### config.mk
export PLATFORM = asap7
export DESIGN_NAME = i2c_byte_phy
export DESIGN_NICKNAME = d
export VERILOG_FILES = /design/src/rtl/i2c_byte_phy.sv
export SDC_FILE = /design/constraint.sdc
export NUM_CORES = 1
export LEC_CHECK = 0
export ABC_AREA = 1
export BUFFER_PORTS_ARGS = -buffer_cell BUFx4_ASAP7_75t_R
export CORE_MARGIN = 2
export CORE_UTILIZATION = 60
export CORNER = TC
export CTS_CLUSTER_SIZE = 20
export DETAILED_ROUTE_END_ITERATION = 8
export GPL_TIMING_DRIVEN = 0
export PLACE_DENSITY = 0.92
export SLEW_MARGIN = 5
export SYNTH_ARGS = -nofsm -noshare
export SYNTH_HDL_FRONTEND = slang
export SYNTH_SLANG_ARGS = --single-unit
### constraint.sdc
# times in ps, capacitances in fF
create_clock -name clk -period 645 [get_ports clk]
set_input_delay 32.25 -clock clk [delete_from_list [all_inputs] [get_ports clk]]
set_output_delay 32.25 -clock clk [all_outputs]
set_load 0.5 [all_outputs]
### src/rtl/i2c_byte_phy.sv
// Byte-level open-drain I2C master: turns START/STOP/WRITE/READ commands into
// quarter-bit SCL/SDA pull-down enables, with clock-stretch and ACK handling.
module i2c_byte_phy #(
    parameter int unsigned DW = 4
) (
    input  logic       clk,
    input  logic       rst,
    input  logic [1:0] cmd,
    input  logic       stb,
    input  logic [7:0] data_in,
    input  logic       ack_in,
    output logic [7:0] data_out,
    output logic       ack_out,
    output logic       ready,
    output logic       scl_oe,
    output logic       sda_oe,
    input  logic       scl_i,
    input  logic       sda_i
);
    localparam logic [1:0]    CMD_START = 2'd0;
    localparam logic [1:0]    CMD_STOP  = 2'd1;
    localparam logic [1:0]    CMD_READ  = 2'd3;
    localparam logic [DW-1:0] QCNT_MAX  = {DW{1'b1}};

    typedef enum logic [2:0] {
        S_IDLE,
        S_START,
        S_STOP,
        S_BIT,
        S_ACKBIT
    } state_t;

    state_t        state_q, state_d;
    logic [DW-1:0] qcnt_q, qcnt_d;
    logic [1:0]    quarter_q, quarter_d;
    logic [2:0]    bit_q, bit_d;
    logic          rd_q, rd_d;
    logic [7:0]    tx_q, tx_d;
    logic          ackin_q, ackin_d;
    logic [7:0]    rx_q, rx_d;
    logic [7:0]    data_out_q, data_out_d;
    logic          ack_out_q, ack_out_d;
    logic          ready_q, ready_d;
    logic          scl_oe_q, scl_oe_d;
    logic          sda_oe_q, sda_oe_d;
    logic          tick_c;
    logic          scl_edge_c;

    always_ff @(posedge clk or posedge rst) begin
        if (rst) begin
            state_q    <= S_IDLE;
            qcnt_q     <= '0;
            quarter_q  <= 2'd0;
            bit_q      <= 3'd0;
            rd_q       <= 1'b0;
            tx_q       <= 8'h00;
            ackin_q    <= 1'b0;
            rx_q       <= 8'h00;
            data_out_q <= 8'h00;
            ack_out_q  <= 1'b0;
            ready_q    <= 1'b1;
            scl_oe_q   <= 1'b0;
            sda_oe_q   <= 1'b0;
        end else begin
            state_q    <= state_d;
            qcnt_q     <= qcnt_d;
            quarter_q  <= quarter_d;
            bit_q      <= bit_d;
            rd_q       <= rd_d;
            tx_q       <= tx_d;
            ackin_q    <= ackin_d;
            rx_q       <= rx_d;
            data_out_q <= data_out_d;
            ack_out_q  <= ack_out_d;
            ready_q    <= ready_d;
            scl_oe_q   <= scl_oe_d;
            sda_oe_q   <= sda_oe_d;
        end
    end

    always_comb begin
        state_d    = state_q;
        qcnt_d     = qcnt_q;
        quarter_d  = quarter_q;
        bit_d      = bit_q;
        rd_d       = rd_q;
        tx_d       = tx_q;
        ackin_d    = ackin_q;
        rx_d       = rx_q;
        data_out_d = data_out_q;
        ack_out_d  = ack_out_q;
        ready_d    = ready_q;
        scl_oe_d   = scl_oe_q;
        sda_oe_d   = sda_oe_q;
        tick_c     = 1'b0;
        scl_edge_c = 1'b0;

        if (state_q == S_IDLE) begin
            qcnt_d = '0;
            if (ready_q && stb) begin
                rd_d      = (cmd == CMD_READ);
                tx_d      = data_in;
                ackin_d   = ack_in;
                rx_d      = 8'h00;
                bit_d     = 3'd7;
                quarter_d = 2'd0;
                ready_d   = 1'b0;
                if (cmd == CMD_START)     state_d = S_START;
                else if (cmd == CMD_STOP) state_d = S_STOP;
                else                      state_d = S_BIT;
            end
        end else if (quarter_q == 2'd1 && !scl_i) begin
            // SCL released but still held low by a slave: stall the quarter
            qcnt_d = '0;
        end else begin
            qcnt_d = qcnt_q + DW'(1);
            tick_c = (qcnt_q == QCNT_MAX);
        end

        if (tick_c) begin
            quarter_d = quarter_q + 2'd1;
            if (quarter_q == 2'd2) begin
                if (state_q == S_BIT && rd_q)     rx_d      = {rx_q[6:0], sda_i};
                if (state_q == S_ACKBIT && !rd_q) ack_out_d = sda_i;
            end
            if (quarter_q == 2'd3) begin
                if (state_q == S_BIT && bit_q != 3'd0) begin
                    bit_d = bit_q - 3'd1;
                end else if (state_q == S_BIT) begin
                    state_d = S_ACKBIT;
                end else begin
                    if (state_q == S_ACKBIT && rd_q) data_out_d = rx_q;
                    state_d = S_IDLE;
                    ready_d = 1'b1;
                end
            end
        end

        // Pad enables follow the upcoming state/quarter; idle holds the last levels
        scl_edge_c = (quarter_d == 2'd0) || (quarter_d == 2'd3);
        case (state_d)
            S_START: begin
                scl_oe_d = scl_edge_c;
                sda_oe_d = quarter_d[1];
            end
            S_STOP: begin
                scl_oe_d = (quarter_d == 2'd0);
                sda_oe_d = (quarter_d != 2'd3);
            end
            S_BIT: begin
                scl_oe_d = scl_edge_c;
                sda_oe_d = rd_d ? 1'b0 : ~tx_d[bit_d];
            end
            S_ACKBIT: begin
                scl_oe_d = scl_edge_c;
                sda_oe_d = rd_d ? ~ackin_d : 1'b0;
            end
            default: begin
                scl_oe_d = scl_oe_q;
                sda_oe_d = sda_oe_q;
            end
        endcase
    end

    assign data_out = data_out_q;
    assign ack_out  = ack_out_q;
    assign ready    = ready_q;
    assign scl_oe   = scl_oe_q;
    assign sda_oe   = sda_oe_q;

endmodule
==> Word level (Yosys, flattened, before mapping) <==
Index checks and enable logic that the tools add are counted.
{ "classes": {"n_addsub": 3, "n_lt_le_gt_ge": 1, "n_eq_ne": 14, "muxes": 43, "n_bitwise": 4, "n_reduce_logical": 18} }
{ "ops": {"columns": ["cell", "count"], "rows": [
  ["8-bit two-way mux", 7],
  ["3-bit two-way mux", 11],
  ["1-bit two-way mux", 16],
  ["3-bit by 2-bit equality test with 1-bit output, second input constant", 3],
  ["2-bit equality test, second input constant", 4],
  ["2-bit two-way mux", 4],
  ["4-bit two-way mux", 2],
  ["3-bit equality test, second input constant", 2],
  ["1-bit logical AND", 6],
  ["5-bit AND reduction", 1],
  ["4-bit by 1-bit adder with 4-bit output, second input constant", 1],
  ["2-bit by 1-bit equality test with 1-bit output, second input constant", 2],
  ["4-bit equality test, second input constant", 1],
  ["2-bit logical NOT", 2],
  ["3-bit by 4-bit < comparator with 1-bit output, second input constant", 1],
  ["1-bit NOT", 4],
  ["1-bit one-hot mux with 4 select lines", 1],
  ["4-bit nonzero test", 1],
  ["1-bit binary-select mux with 3-bit select", 1],
  ["3-bit by 1-bit equality test with 1-bit output, second input constant", 1],
  ["3-bit logical NOT", 1],
  ["3-bit AND reduction", 1],
  ["3-bit nonzero test", 1],
  ["3-bit OR reduction", 1],
  ["other kinds (7)", 8]
]} }
{ "totals": {"regBits": 42, "inputBits": 16, "out_inout_bits": 12, "elab_cells": 96} }

==> Longest topological paths before layout <==
Gate-level depths: netlist of the first run.
{ "logic_depth": {"depth_word": 11, "mapped_depth": 13, "depth_no_buf": 12} }

==> Least setup slack after synthesis of the first run <==
OpenSTA, ideal clock, no wires.
{ "synth_path": {"path_kind": "reg2reg", "startpoint": "register state_q[2]", "endpoint": "register sda_oe_q (netlist: sda_oe)", "setup_time_ps": 22.9, "t_arrival_ps": 302.5, "required_ps": 622.1, "path_slack_ps": 319.5, "stages_incl_launch_ff": 12, "path_buffers": 0, "synth_period_minus_slack_ps": 325.5, "path_cell_list": "DFFASRHQNx1 INVx2 NOR3x1 INVx1 NOR2x2 NAND2x2 OAI21x1 NOR2x2 XOR2x2 NAND2x1 NOR2x1 AOI21x1"} }
{ "synth_between": {"word_cells_on_any_way": 32, "cone_classes": "eq/ne: 6; mux: 21; bitwise: 2; reduce/logical: 3"} }
{ "synth_rtl": {"columns": ["element", "line_no", "source"], "rows": [
  ["start: declaration", "33", "state_t state_q, state_d;"],
  ["start signal: assignment", "65", "state_q <= state_d;"],
  ["3-bit logical NOT or 3-bit by 2-bit equality test with 1-bit output (tied branches)", "98, 127", null],
  ["3-bit two-way mux or 1-bit logical AND (tied branches)", "98, 127", null],
  ["3-bit two-way mux", "127", "if (state_q == S_BIT && bit_q != 3'd0) begin"],
  ["3-bit two-way mux", "126", "if (quarter_q == 2'd3) begin"],
  ["3-bit two-way mux (*)", "120", "if (tick_c) begin"],
  ["named net state_d[1]", "33", null],
  ["3-bit equality test, or another cell as far along", "141", "case (state_d)"],
  ["1-bit one-hot mux with 4 select lines or 4-bit nonzero test (tied branches)", null, null],
  ["end signal: assignment", "77", "sda_oe_q <= sda_oe_d;"],
  ["end: declaration", "45", "logic sda_oe_q, sda_oe_d;"]
]} }
Mark *: on every way through the listed nets, which the timed path passes. The rest lies on a longest branch. The select of a mux whose other input is x is not followed.
A chain may end at the register's enable or synchronous reset.

==> Final worst setup path of the first run <==
{ "layout_path": {"startpoint": "register state_q[1]", "endpoint": "register sda_oe_q (netlist: sda_oe)"} }
{ "layout_between": {"elab_chain_cells": 10, "word_cells_on_any_way": 32, "cone_classes": "eq/ne: 6; mux: 21; bitwise: 2; reduce/logical: 3"} }
{ "layout_rtl": {"columns": ["element", "line_no", "source"], "rows": [
  ["3-bit logical NOT or 3-bit by 2-bit equality test with 1-bit output (tied branches)", "98, 127, 129", null],
  ["3-bit two-way mux or 1-bit logical AND (tied branches)", "98, 127", null],
  ["3-bit two-way mux", "127", null],
  ["3-bit two-way mux", "126", null],
  ["3-bit two-way mux", "120", null],
  ["1-bit binary-select mux with 3-bit select", "152", "sda_oe_d = rd_d ? 1'b0 : ~tx_d[bit_d];"],
  ["1-bit two-way mux (implied by the code)", "152", null],
  ["1-bit NOT", "152", null],
  ["1-bit two-way mux", "152", null],
  ["1-bit one-hot mux with 4 select lines", "141", null]
]} }
Parallel ways exist; a longest one is shown, timed or not. The select of a mux whose other input is x is not followed.

==> results of run 1 <==
## final cells by class
type                       instances  area [sq um]  share of cell area [%]
buffer                            13          1.21                    2.76
clock buffer                       7         0.744                    1.70
clock inverter                     1        0.0875                   0.200
inverter                          52          2.51                    5.72
multi-input combinational        155          16.4                    37.4
sequential                        42          15.9                    36.3
tap                               56          1.63                    3.73
tie                               42          1.84                    4.19
timing repair buffer              34          3.51                    8.02
## worst reg2reg max path, stage by stage (launching register included)
cell and delay (ps):
DFFASRHQNx1 88, AND3x4 48, NAND2x2 16, BUFx4f 27
OA21x2 36, NOR2x1 23, NOR2x2 20, XOR2x2 37
NAND2x1 16, NOR2x1 14, AOI21x1 12
## worst max path at each step
stage	startpoint	endpoint	slack, ps
floorplan	state_q[2]	sda_oe	320
global placement	state_q[2]	sda_oe	301
detailed placement	state_q[0]	sda_oe	298
CTS	state_q[0]	sda_oe	292
global route	state_q[0]	sda_oe	277
finish	state_q[1]	sda_oe	288
## layout by cell type (no fill, tap or decap)
cell | netlist | final
INVx1 | 46 | 45
DFFASRHQNx1 | 42 | 42
TIEHIx1 | 1 | 42
NOR2x1 | 30 | 30
BUFx4 | 0 | 27
AO21x1 | 26 | 26
NAND2x1 | 22 | 22
BUFx2 | 9 | 20
AND3x1 | 17 | 17
AOI21x1 | 13 | 13
OAI21x1 | 12 | 12
NAND3x1 | 8 | 8
NOR2x2 | 6 | 6
INVx2 | 3 | 4
NAND2x2 | 4 | 4
OA21x2 | 4 | 4
BUFx6f | 3 | 3
AND2x2 | 3 | 3
INVx4 | 1 | 2
NAND3x2 | 1 | 1
INVx5 | 1 | 1
INVx6 | 1 | 1
NOR3x2 | 1 | 1
AND3x4 | 1 | 1
BUFx4f | 1 | 1
NOR3x1 | 1 | 1
AND4x2 | 1 | 1
AOI22x1 | 1 | 1
XOR2x2 | 1 | 1
XNOR2x2 | 1 | 1
OR3x1 | 1 | 1
AO32x1 | 1 | 1
BUFx10 | 0 | 1
BUFx8 | 0 | 1
BUFx16f | 0 | 1
## layer usage
metal	vias to the layer above	part of all wire, %	GRT usage [%]
M7	-	0	0
M6	0	0	0
M5	0	5.0	2.15
M4	25	7.9	1.66
M3	114	51	12.1
M2	1303	36	11.4
M1	934	-	-
## cell families (layout without fill, tap and decap cells)
kind of cell | Yosys count | after routing
flops | 42 | 42
xor+xnor | 2 | 2
simple gates | 96 | 96
buf+inv | 65 | 107
other cells | 1 | 42
compound gates | 57 | 57
## sequential cells by signal, indices dropped and copies added (netlist names)
signal     flops
ack_out        1
ackin_q        1
bit_q          3
data_out       8
qcnt_q         4
quarter_q      2
rd_q           1
ready          1
rx_q           8
scl_oe         1
sda_oe         1
state_q        3
tx_q           8
## power breakdown
part           switching, mW  internal (mW)
Combinational         0.0618         0.0476
Sequential            0.0123         0.0899
Clock                 0.0249         0.0203
Total                 0.0990          0.158
## repair_timing
| item | 4_1_cts | 5_1_grt |
|---|---|---|
| setup buffers | 0 | 0 |
| hold buffers | 1 | 5 |
| endpoints found under the hold margin | 16 | 5 |
==> flow_summary.toml, run 1 <==
[timing]
fin_worst_skew_ps = 6.18
max_freq_mhz = 2800
finalHoldViolations = 0
hold_ws_ps = 10.2
worst_slack_ps = 288
fin_crit_ps = 357
rsz0062_at_grt = "false"
fin_tns_setup_ps = 0
timing.slew.headroom_pct = 73.9
fin_crit_sh_pct = 55.3
worst_slew_pin_slew_ps = 83.6
setup_violations = 0
report.final.slew_viol_count = 0

[die]
die_w_microns = 11.8
core_sq_um = 58.0
io_pins = 28
rows = 28
die_y_microns = 11.8
initial_core_util_pct = 62.2
die_area_sq_um = 138

[drt]
antenna_left = 0
dr_wl_m3_microns = 310
drt_iter0_drc = 85
wl_per_cell_microns = 1.50
wl_m4_microns = 48
m2_length_microns = 215
drcViolationCount = 0
vias_per_cell = 5.91
wirelength_microns = 605
vias = 2376
drt_pass1_iterations = 2

[power]
power_density_nw_per_um2 = 5860
power.total_mw = 0.257
leakage_nw = 33.6
vdd_drop_max_uv = 1380

[final_layout]
final_util_pct = 75.6
antenna_cells = 0
syn_to_final_growth_pct = 21.6
drive_gt1_share_pct = 24.6
nets = 361
layoutNonFillerInstCount = 402
final_area_sq_um = 43.8
fill_cells = 265

[yosys]
synth.most_common_cell = "INVx1"
synth-seq-cells = 42
synth.avg_cell_area_sq_um = 0.137
async_flop_share_pct = 100
synthCells = 263
synthSimpleGateAreaFrac_pct = 28.3
synth_top_area_share_pct = 44.2
ys_types = 31
synthAdderAreaFrac_pct = 0
yosysWarnings = 1
synth_comb_area_leader = "simple AND/OR/NAND/NOR gates"
synth_compound_area_share_pct = 16.3
synth_ff_type = "DFFASRHQNx1"
synth-xor-area-share_pct = 0.890
yosysTopAreaCell = "DFFASRHQNx1"
synth_common_cells = "46 x INVx1, 42 x DFFASRHQNx1, 30 x NOR2x1"
syn-cell-area_sq_um = 36.0
yosysSeqAreaShare_pct = 44.2
synth.area.top_cells = "DFFASRHQNx1 44%, NOR2x1 7.3%, AO21x1 6.3%, INVx1 5.6%, NAND2x1 5.3%"

[critical_path]
critPathArrivalTime_ps = 392
critPathMaxFanout = 10
reg2reg_depth = 10
crit_cells = 10
reg2reg_setup_slack_ps = 288
cp_common_cell = "NOR2x1"
endpoint_kind = "register"
cp_cell_sequence = "AND3x4 > NAND2x2 > BUFx4f > OA21x2 > NOR2x1 > NOR2x2 > XOR2x2 > NAND2x1 > NOR2x1 > AOI21x1"
crit_buf_inv = 1
start_kind = "register"
max_stage_delay_ps = 88
r2r_start = "state_q[1]"
critPathKind = "register to register"
critPathTopFamily = "simple AND/OR/NAND/NOR gates"
critPathSlowestCell = "DFFASRHQNx1"
reg2reg_to = "sda_oe"
critPathRequiredTime_ps = 681

[cts]
clock-sinks = 42
htree_levels = 2
clk_pin_slew_worst_paths_ps = 39
cts_buffer_depth = 2
cts.repair.resized = 0
tritoncts = "done"
root_buffer = "BUFx2"
cts_buffers = 5
insertion_delay_ps = 54

[placement]
place.gp.congestion = 0.547
post-place-cells = 388
dpl.hpwl_microns = 488
place_area_sq_um = 42.6
io_buffers = 27
pre_cts_slack_ps = 298

[global_routing]
grt_pass1_vias = 2290
grt_usage_pct = 5.63
grt_max_degree = 27
grt-ovfl-total = 0
grt_pass1_wl_mm = 1.02

[min_path]
hold_path.class = "input pin to async pin"

[job]
maxCapViolCount = 0

[run_status]
status = "complete, no violations"
Power figures use the tool's default switching activity.
==> run 2: changes to the inputs <==
CORE_UTILIZATION = 53   (was 60)
PLACE_DENSITY = 0.87   (was 0.92)
clock period = 310 ps   (was 645 ps; I/O delays follow)
==> flow_summary.toml, run 2 (synthesized netlist as in run 1, its figures left out) <==
[drt]
antenna_left = 0
vias_per_cell = 5.74
drt_iter0_drc = 34
dr_wl_m3_microns = 338
wirelength_microns = 662
drt_pass1_iterations = 4
m2_length_microns = 234
wl_per_cell_microns = 1.51
wl_m4_microns = 62
drcViolationCount = 0
vias = 2507

[critical_path]
critPathKind = "register to register"
critPathTopFamily = "simple AND/OR/NAND/NOR gates"
cp_common_cell = "NOR2x2"
endpoint_kind = "register"
critPathRequiredTime_ps = 348
max_stage_delay_ps = 83
reg2reg_setup_slack_ps = -23
cp-startpoint = "state_q[2]"
reg2reg_to = "sda_oe"
start_kind = "register"
cp_cell_sequence = "AND3x4 > NOR2x2 > NAND2x2 > NOR2x2 > OAI21x1 > NOR2x2 > XOR2x2 > NAND2x1 > NOR2x1 > AOI21x1"
reg2reg_depth = 10
critPathMaxFanout = 4
r2r_start = "state_q[2]"
critPathArrivalTime_ps = 371
critPathSlowestCell = "DFFASRHQNx1"
crit_cells = 10
crit_buf_inv = 0

[cts]
tritoncts = "done"
clock-sinks = 42
cts_buffer_depth = 2
root_buffer = "BUFx2"
clk_pin_slew_worst_paths_ps = 41
htree_levels = 2
insertion_delay_ps = 56
cts_buffers = 5

[global_routing]
grt_pass1_vias = 2422
grt_pass1_wl_mm = 1.09
grt_max_degree = 27
grt-ovfl-total = 0
grt_usage_pct = 5.37

[run_status]
failed_checks = "setup timing"
status = "finished, violations left"

[power]
power_frac_clock_pct = 13.7
pwr-share-seq_pct = 37.1
p_switching_mw = 0.223
switching_share_pct = 39.8
power_density_nw_per_um2 = 11900
vdd_drop_max_uv = 3400
pwr-share-comb_pct = 49.2
intPower_mw = 0.338
leakage_nw = 39.7

[final_layout]
syn_to_final_growth_pct = 31.1
fill_cells = 297
multi_input_area_sq_um = 16.7
final_area_sq_um = 47.2
antenna_cells = 0
nets = 394
drive_gt1_share_pct = 33.2
final_cell_mix = "42 x INVx1, 42 x DFFASRHQNx1, 42 x TIEHIx1"
seq_area_sq_um = 15.9

[timing]
worst_slack_ps = -22.7
timing.slew.headroom_pct = 72.4
report.final.slew_viol_count = 0
max_freq_mhz = 3010
worst_slew_pin_slew_ps = 88.5
fin_worst_skew_ps = 6.18
fin_crit_ps = 333
setup_violations = 2
fin_crit_sh_pct = 107
rsz0062_at_grt = "true"
finalHoldViolations = 0
fin_tns_setup_ps = -36.1

[die]
core_sq_um = 63.8
initial_core_util_pct = 56.5
rows = 29
die_area_sq_um = 150
io_pins = 28
die_w_microns = 12.2
die_y_microns = 12.2

[min_path]
hp-start = "data_in[1]"
min_to = "tx_q[1]"
hold_path.class = "input pin to register"
hold_depth = 3

[placement]
dpl.hpwl_microns = 464
place.gp.congestion = 0.532
pre_cts_slack_ps = -33.9
io_buffers = 27
place_area_sq_um = 42.7

[job]
maxCapViolCount = 0
-- run 2: through the flow --
stage	instances	total power, mW	hold slack [ps]	utilization [%]
after floorplan	304	0.411	23.4	-
final	437	0.562	2.75	74.0
after global routing	437	0.582	0.0741	74.0
after global placement	389	0.439	50.5	66.3
after CTS	428	0.549	0.376	72.1
after detailed placement	390	0.444	46.1	66.9
-- run 2: worst max path at each step --
stage / end / slack [ps]
finish: sda_oe / -23
global route: sda_oe / -31
CTS: sda_oe / -15
detailed placement: sda_oe / -34
global placement: sda_oe / -32
floorplan: sda_oe / -11
-- run 2: cell type report --
type | count | share of cell area (%)
sequential | 42 | 33.7
multi-input combinational | 155 | 35.3
inverter | 52 | 5.46
clock buffer | 5 | 0.772
tie | 42 | 3.89
clock inverter | 3 | 0.525
tap | 58 | 3.58
buffer | 11 | 2.50
timing repair buffer | 69 | 14.2
-- run 2: per-layer routing --
layer  vias to the layer above  part of all wire [%]  track usage, %
M1                        1000                     -               -
M2                        1368                    35            11.5
M3                         119                    51            11.0
M4                          20                   9.4            1.70
M5                           0                   3.9            1.88
M6                           0                     0               0
M7                           -                     0               0
-- run 2: tightest hold or removal path, stage by stage --
cell	delay (ps)
BUFx2	15
BUFx4	24
AO21x1	24
-- run 2: power groups by stage --
stage,Combinational [mW],Sequential [mW],Clock [mW]
floorplan,0.196,0.215,0
global placement,0.222,0.217,0
detailed placement,0.226,0.217,0
CTS,0.264,0.208,0.0778
global route,0.289,0.210,0.0830
finish,0.276,0.208,0.0771
-- run 2: repair_timing --
item | CTS | global route
gates cloned | 0 | 1
hold buffers | 13 | 2
endpoints found under the setup margin | 18 | 10
setup buffers | 18 | 7
hold endpoints to repair | 27 | 3
pin swaps | 8 | 8
resized for setup | 4 | 10
